$ cat config.mk
export PLATFORM = ihp-sg13g2
export DESIGN_NAME = rs_dsp_multacc_mc
export DESIGN_NICKNAME = d
export VERILOG_FILES = /design/src/rtl/rs_dsp_multacc_mc.sv
export SDC_FILE = /design/constraint.sdc
export NUM_CORES = 2
export LEC_CHECK = 0
export BUFFER_PORTS_ARGS = -buffer_cell sg13g2_buf_2
export CAP_MARGIN = 0
export CORE_MARGIN = 35
export CORE_UTILIZATION = 35
export CTS_BUF_LIST = sg13g2_buf_4
export CTS_CLUSTER_SIZE = 7
export DETAILED_ROUTE_END_ITERATION = 8
export PLACE_DENSITY = 0.53
export SETUP_SLACK_MARGIN = 0.15
export SLEW_MARGIN = 5
export SYNTH_ARGS = -nofsm -noshare
export SYNTH_HDL_FRONTEND = slang
export SYNTH_SLANG_ARGS = --single-unit
export TNS_END_PERCENT = 5
$ cat constraint.sdc
create_clock -name clk -period 7.15 [get_ports clk]
set_clock_uncertainty 0.05 [all_clocks]
set_input_delay 1.43 -clock clk [delete_from_list [all_inputs] [get_ports clk]]
set_output_delay 1.43 -clock clk [all_outputs]
set_load 0.01 [all_outputs]
$ cat src/rtl/rs_dsp_multacc_mc.sv
// rs_dsp_multacc_mc: shared multiplier feeding CHANNELS accumulators,
// with shift-right, round and saturate applied to each output beat.
//
// Ports:
//   clk, lreset        clock; synchronous active-high reset
//   in_valid/in_ready  input beat handshake; a, b, ch and the control
//                      fields (unsigned_a/b, load_acc, subtract,
//                      shift_right, round, saturate_enable) travel with it
//   out_valid/out_ready output handshake for z, out_ch, overflow
//   clear_all          only when RS_DSP_MULTACC_MC_CLEAR_EN is defined:
//                      zero every accumulator at the next edge
//
// Pipeline: P1 holds the accepted beat and computes the product, the
// accumulate and the post-processing; P2 is the output register.
// A beat writes its accumulator when it leaves P2, and a same-channel
// beat in P1 takes its base from the P2 sum, so back-to-back beats
// behave exactly like sequential execution.
module rs_dsp_multacc_mc #(
   parameter int A_WIDTH   = 20,
   parameter int B_WIDTH   = 18,
   parameter int ACC_WIDTH = 48,
   parameter int Z_WIDTH   = 38,
   parameter int CHANNELS  = 4,
   parameter int CH_W      = $clog2(CHANNELS)
) (
   input  logic                 clk,
   input  logic                 lreset,
   input  logic                 in_valid,
   output logic                 in_ready,
   input  logic [A_WIDTH-1:0]   a,
   input  logic [B_WIDTH-1:0]   b,
   input  logic [CH_W-1:0]      ch,
   input  logic                 unsigned_a,
   input  logic                 unsigned_b,
   input  logic                 load_acc,
   input  logic                 subtract,
   input  logic [5:0]           shift_right,
   input  logic                 round,
   input  logic                 saturate_enable,
`ifdef RS_DSP_MULTACC_MC_CLEAR_EN
   input  logic                 clear_all,
`endif
   output logic                 out_valid,
   input  logic                 out_ready,
   output logic [Z_WIDTH-1:0]   z,
   output logic [CH_W-1:0]      out_ch,
   output logic                 overflow
);

   // Full product width of the two width+1 extended operands.
   localparam int PW = A_WIDTH + B_WIDTH + 2;
   localparam int XW = (ACC_WIDTH > PW) ? ACC_WIDTH : PW;

   logic clr_all;
`ifdef RS_DSP_MULTACC_MC_CLEAR_EN
   assign clr_all = clear_all;
`else
   assign clr_all = 1'b0;
`endif

   // P1 stage registers
   logic                 p1_valid_q, p1_valid_d;
   logic [A_WIDTH-1:0]   p1_a_q, p1_a_d;
   logic [B_WIDTH-1:0]   p1_b_q, p1_b_d;
   logic [CH_W-1:0]      p1_ch_q, p1_ch_d;
   logic                 p1_ua_q, p1_ua_d;
   logic                 p1_ub_q, p1_ub_d;
   logic                 p1_load_q, p1_load_d;
   logic                 p1_sub_q, p1_sub_d;
   logic [5:0]           p1_sh_q, p1_sh_d;
   logic                 p1_rnd_q, p1_rnd_d;
   logic                 p1_sat_q, p1_sat_d;

   // P2 / output registers
   logic                 p2_valid_q, p2_valid_d;
   logic [ACC_WIDTH-1:0] p2_sum_q, p2_sum_d;
   logic [CH_W-1:0]      p2_ch_q, p2_ch_d;
   logic [Z_WIDTH-1:0]   p2_z_q, p2_z_d;
   logic                 p2_ovf_q, p2_ovf_d;
   // Set when a clear hit while this beat sat in P2: its sum predates
   // the clear, so it must neither write back nor be bypassed.
   logic                 p2_nowr_q, p2_nowr_d;

   logic [ACC_WIDTH-1:0] acc_q [CHANNELS];
   logic [ACC_WIDTH-1:0] acc_d [CHANNELS];

   // Handshake
   logic p2_leave;
   logic p2_free;
   logic p1_adv;
   logic accept;

   assign p2_leave = p2_valid_q && out_ready;
   assign p2_free  = !p2_valid_q || out_ready;
   assign p1_adv   = p1_valid_q && p2_free;
   assign in_ready = !p1_valid_q || p2_free;
   assign accept   = in_valid && in_ready;

   // Datapath
   logic signed [A_WIDTH:0]     a_ext;
   logic signed [B_WIDTH:0]     b_ext;
   logic signed [PW-1:0]        prod_full;
   logic signed [XW-1:0]        prod_x;
   logic [ACC_WIDTH-1:0]        product;
   logic                        bypass;
   logic [ACC_WIDTH-1:0]        base;
   logic [ACC_WIDTH-1:0]        sum;
   logic signed [ACC_WIDTH:0]   sum_x;
   logic signed [ACC_WIDTH:0]   rnd_add;
   logic signed [ACC_WIDTH:0]   r;
   logic signed [ACC_WIDTH:0]   s;
   logic [ACC_WIDTH:Z_WIDTH-1]  s_top;
   logic                        fits;
   logic [Z_WIDTH-1:0]          z_calc;
   logic                        ovf_calc;

   always_comb begin
      a_ext = {(p1_ua_q ? 1'b0 : p1_a_q[A_WIDTH-1]), p1_a_q};
      b_ext = {(p1_ub_q ? 1'b0 : p1_b_q[B_WIDTH-1]), p1_b_q};
      prod_full = PW'(a_ext) * PW'(b_ext);
      prod_x = XW'(prod_full);
      product = prod_x[ACC_WIDTH-1:0];

      bypass = p2_valid_q && !p2_nowr_q && (p2_ch_q == p1_ch_q);

      if (p1_load_q || clr_all) begin
         base = '0;
      end else if (bypass) begin
         base = p2_sum_q;
      end else begin
         base = acc_q[p1_ch_q];
      end

      sum = p1_sub_q ? (base - product) : (base + product);

      // Round-half-up only while the half-LSB lies inside the sum;
      // larger shifts just return the sign.
      sum_x = {sum[ACC_WIDTH-1], sum};
      rnd_add = '0;
      if (p1_rnd_q && (p1_sh_q != 6'd0) &&
          (int'(p1_sh_q) <= ACC_WIDTH)) begin
         rnd_add = (ACC_WIDTH+1)'(1) << (p1_sh_q - 6'd1);
      end
      r = sum_x + rnd_add;
      s = r >>> p1_sh_q;

      s_top = s[ACC_WIDTH:Z_WIDTH-1];
      fits = (&s_top) || !(|s_top);
      ovf_calc = !fits;
      if (!fits && p1_sat_q) begin
         z_calc = s[ACC_WIDTH] ? {1'b1, {(Z_WIDTH-1){1'b0}}}
                               : {1'b0, {(Z_WIDTH-1){1'b1}}};
      end else begin
         z_calc = s[Z_WIDTH-1:0];
      end
   end

   // Next state
   always_comb begin
      p1_valid_d = p1_valid_q;
      p1_a_d     = p1_a_q;
      p1_b_d     = p1_b_q;
      p1_ch_d    = p1_ch_q;
      p1_ua_d    = p1_ua_q;
      p1_ub_d    = p1_ub_q;
      p1_load_d  = p1_load_q;
      p1_sub_d   = p1_sub_q;
      p1_sh_d    = p1_sh_q;
      p1_rnd_d   = p1_rnd_q;
      p1_sat_d   = p1_sat_q;

      p2_valid_d = p2_valid_q;
      p2_sum_d   = p2_sum_q;
      p2_ch_d    = p2_ch_q;
      p2_z_d     = p2_z_q;
      p2_ovf_d   = p2_ovf_q;
      p2_nowr_d  = p2_nowr_q | clr_all;

      acc_d = acc_q;

      if (accept) begin
         p1_valid_d = 1'b1;
         p1_a_d     = a;
         p1_b_d     = b;
         p1_ch_d    = ch;
         p1_ua_d    = unsigned_a;
         p1_ub_d    = unsigned_b;
         p1_load_d  = load_acc;
         p1_sub_d   = subtract;
         p1_sh_d    = shift_right;
         p1_rnd_d   = round;
         p1_sat_d   = saturate_enable;
      end else if (p1_adv) begin
         p1_valid_d = 1'b0;
      end

      if (p1_adv) begin
         p2_valid_d = 1'b1;
         p2_sum_d   = sum;
         p2_ch_d    = p1_ch_q;
         p2_z_d     = z_calc;
         p2_ovf_d   = ovf_calc;
         // Its base already reflects any clear in this cycle.
         p2_nowr_d  = 1'b0;
      end else if (p2_leave) begin
         p2_valid_d = 1'b0;
      end

      if (clr_all) begin
         for (int i = 0; i < CHANNELS; i++) begin
            acc_d[i] = '0;
         end
      end else if (p2_leave && !p2_nowr_q) begin
         acc_d[p2_ch_q] = p2_sum_q;
      end
   end

   always_ff @(posedge clk) begin
      if (lreset) begin
         p1_valid_q <= 1'b0;
         p1_a_q     <= '0;
         p1_b_q     <= '0;
         p1_ch_q    <= '0;
         p1_ua_q    <= 1'b0;
         p1_ub_q    <= 1'b0;
         p1_load_q  <= 1'b0;
         p1_sub_q   <= 1'b0;
         p1_sh_q    <= '0;
         p1_rnd_q   <= 1'b0;
         p1_sat_q   <= 1'b0;
         p2_valid_q <= 1'b0;
         p2_sum_q   <= '0;
         p2_ch_q    <= '0;
         p2_z_q     <= '0;
         p2_ovf_q   <= 1'b0;
         p2_nowr_q  <= 1'b0;
         for (int i = 0; i < CHANNELS; i++) begin
            acc_q[i] <= '0;
         end
      end else begin
         p1_valid_q <= p1_valid_d;
         p1_a_q     <= p1_a_d;
         p1_b_q     <= p1_b_d;
         p1_ch_q    <= p1_ch_d;
         p1_ua_q    <= p1_ua_d;
         p1_ub_q    <= p1_ub_d;
         p1_load_q  <= p1_load_d;
         p1_sub_q   <= p1_sub_d;
         p1_sh_q    <= p1_sh_d;
         p1_rnd_q   <= p1_rnd_d;
         p1_sat_q   <= p1_sat_d;
         p2_valid_q <= p2_valid_d;
         p2_sum_q   <= p2_sum_d;
         p2_ch_q    <= p2_ch_d;
         p2_z_q     <= p2_z_d;
         p2_ovf_q   <= p2_ovf_d;
         p2_nowr_q  <= p2_nowr_d;
         for (int i = 0; i < CHANNELS; i++) begin
            acc_q[i] <= acc_d[i];
         end
      end
   end

   assign out_valid = p2_valid_q;
   assign z         = p2_z_q;
   assign out_ch    = p2_ch_q;
   assign overflow  = p2_ovf_q;

endmodule

==> flow_summary.toml <==
[grt]
antenna_found_initial = 1
grt_max_degree = 17
gr-usage-all-layers_pct = 8.83
grt_pass1_wl_um = 373000
grt_pass1_vias = 56400
grt_overflow_total = 0

[critical_path]
crit_top_cell = "buf_1"
cp-end-kind = "flop"
worst-setup-path-type = "reg2reg"
critPathTopFamily = "compound AO/OA/AOI/OAI gates"
cpPeakStageDelay_ns = 0.26
cp_slowest_cell = "dfrbpq_1"
arrival_ns = 8.57
start_kind = "flop"
required_ns = 7.52
path_buf_inv = 18
crit_fanout = 8

[synthesis]
synth_cells = 7833
synth.avg_cell_area_um2 = 12.0
synth_ff_type = "dfrbpq_1"
syn_area_um2 = 93600
synth.distinct_cells = 41
synth_warnings = 1
ys_ff_latch = 335
synth_area_leaders = "dfrbpq_1 (18%), xnor2_1 (11%), nand2_1 (11%)"
synth_top_cell_by_area = "dfrbpq_1"
synth_top_area_share_pct = 17.5
yosysSeqAreaShare_pct = 17.5

[sta]
drv_slew = 0
tightest_slew_ns = 1.01
rsz0062_at_grt = "true"
drv_fanout = 1
setup_viol = 39
fmax_mhz = 122
finalCritPeriodShare_pct = 115
relSlewSlack_pct = 59.6
period_minus_slack_ns = 8.21
hold_ws_ns = 0.252
hold_viol_final = 0
fin_ws_ns = -1.06
setup_tns_ns = -38.99

[outcome]
status = "finished, violations left"
violations = "fanout limit, setup timing"

[place]
dp.cells = 9791
dp_hpwl_um = 205000
numPortBuffers = 98
finalWeightedCongestion = 0.493

[finish]
syn_to_final_growth_pct = 17.3
final_common_cell = "buf_1"
multi_input_area_um2 = 65100
nFillCells = 17500
nNetsFinal = 10100
most-common-layout-cells = "buf_1 (2350), nand2_1 (1434), xnor2_1 (724), a21oi_1 (719), o21ai_1 (655)"
register_area_um2 = 16400
layout.cells.non_filler = 10000
diodes = 0
drive_gt1_share_pct = 7.31

[cts]
root_buffer = "buf_4"
cts_made_buffers = 79
cts_tree = "done"
htreeDepth = 4
clk_latency_ns = 0.59
clk_pin_slew_ns = 0.05
cts_hold_buf = 0
cts_buffer_depth = 3
cts.sinks = 335

[power]
design_power_total_mw = 7.78
p_leak_nw = 10100
p_per_area_nw_per_um2 = 70.8
ir_worst_vdd_mv = 3.21

[detailed_routing]
vias = 58000
drt-pass1-iter-count = 7
drt_wl_total_um = 242000
via_per_inst = 5.78
wl_per_cell_um = 24.1
drtIter0Drc = 3061
drc = 0
ant_nets = 0

[floorplanning]
initial_core_util_pct = 35.2
io_pins = 99
die_y_um = 587
taps = 0
die_w_um = 587
num_rows = 136
core_um2 = 266000
die_area_um2 = 345000

[run]
cap_violations = 0

[worst_hold_path]
worstHoldPathType = "reg2reg"
kinds of logic (layout without fill, tap and decap cells):
logic type	Yosys count	count (layout)	synth area share (%)
other cells	1	335	0.00775
mux	239	239	6.08
xor+xnor	973	973	15.1
compound gates	1878	1878	20.0
buf+inv	1273	3140	13.3
flops	335	335	17.5
simple gates	3134	3134	28.1
cell type report:
class                      instances  area share [%]
sequential                       335            15.0
tie                              335            2.21
clock buffer                      81            1.07
timing repair buffer            2853            21.4
inverter                         167           0.831
multi-input combinational       6224            59.3
clock inverter                    39           0.240
flip-flops by register name, indices dropped and copies added, names as in the netlist, 2 cells and up:
name	count
p1_a_q	20
acc_q	192
p1_ch_q	2
p1_b_q	18
p2_sum_q	48
z	38
out_ch	2
p1_sh_q	6
report_power, final:
part	switching, mW	total (mW)	internal (mW)
Sequential	0.0630	2.69	2.62
Combinational	2.28	4.08	1.80
Clock	0.559	1.01	0.441
Total	2.90	7.78	4.87
worst paths after layout:
check                   from    endpoint  slack [ns]  cells after the start
hold / removal    acc_q[129]  acc_q[129]        0.25                      2
hold reg to reg   acc_q[129]  acc_q[129]        0.25                      2
setup reg to reg   p1_a_q[5]        z[3]       -1.06                     62
setup / recovery   p1_a_q[5]        z[3]       -1.06                     62
per-layer routing:
layer | routed length (um) | share of wire, % | global-route usage (%)
Metal5 | 192 | 0.079 | 0.0117
Metal2 | 124000 | 51 | 21.3
Metal4 | 10800 | 4.5 | 0.234
Metal3 | 107000 | 44 | 14.4
through the flow:
step / utilization, % / setup WS (ns) / area [um^2]
6_report: 41.3 / -1.06 / 110000
5_1_grt: 41.3 / -1.83 / 110000
4_1_cts: 41.1 / -1.02 / 109000
3_5_place_dp: 40.2 / -1.32 / 107000
3_3_place_gp: 40.2 / -1.05 / 107000
2_1_floorplan: - / -0.614 / 96100
what timing repair did:
| action | 4_1_cts | 5_1_grt |
|---|---|---|
| resized for setup | 51 | 66 |
| endpoints found under the setup margin | 39 | 46 |
| setup buffers | 68 | 55 |
| pin swaps | 107 | 106 |
tightest hold or removal path, stage by stage (launching register included):
cell and delay (ns):
dfrbpq_1 0.18, nand2_1 0.04, a21oi_1 0.05
synth_stat cells, types with 111 or more instances:
cell type and count:
and2_1 186, nand3_1 150, or2_1 125, nand4_1 137, nor3_1 120, a21oi_1 742, xnor2_1 724, xor2_1 249
dfrbpq_1 335, buf_2 217, buf_4 111, nand2b_1 139, o21ai_1 655, a22oi_1 175, a21o_1 184, nor2_1 487
nand2_1 1443, buf_1 656, mux2_1 171, inv_1 167
(Power assumes the default switching activity.)
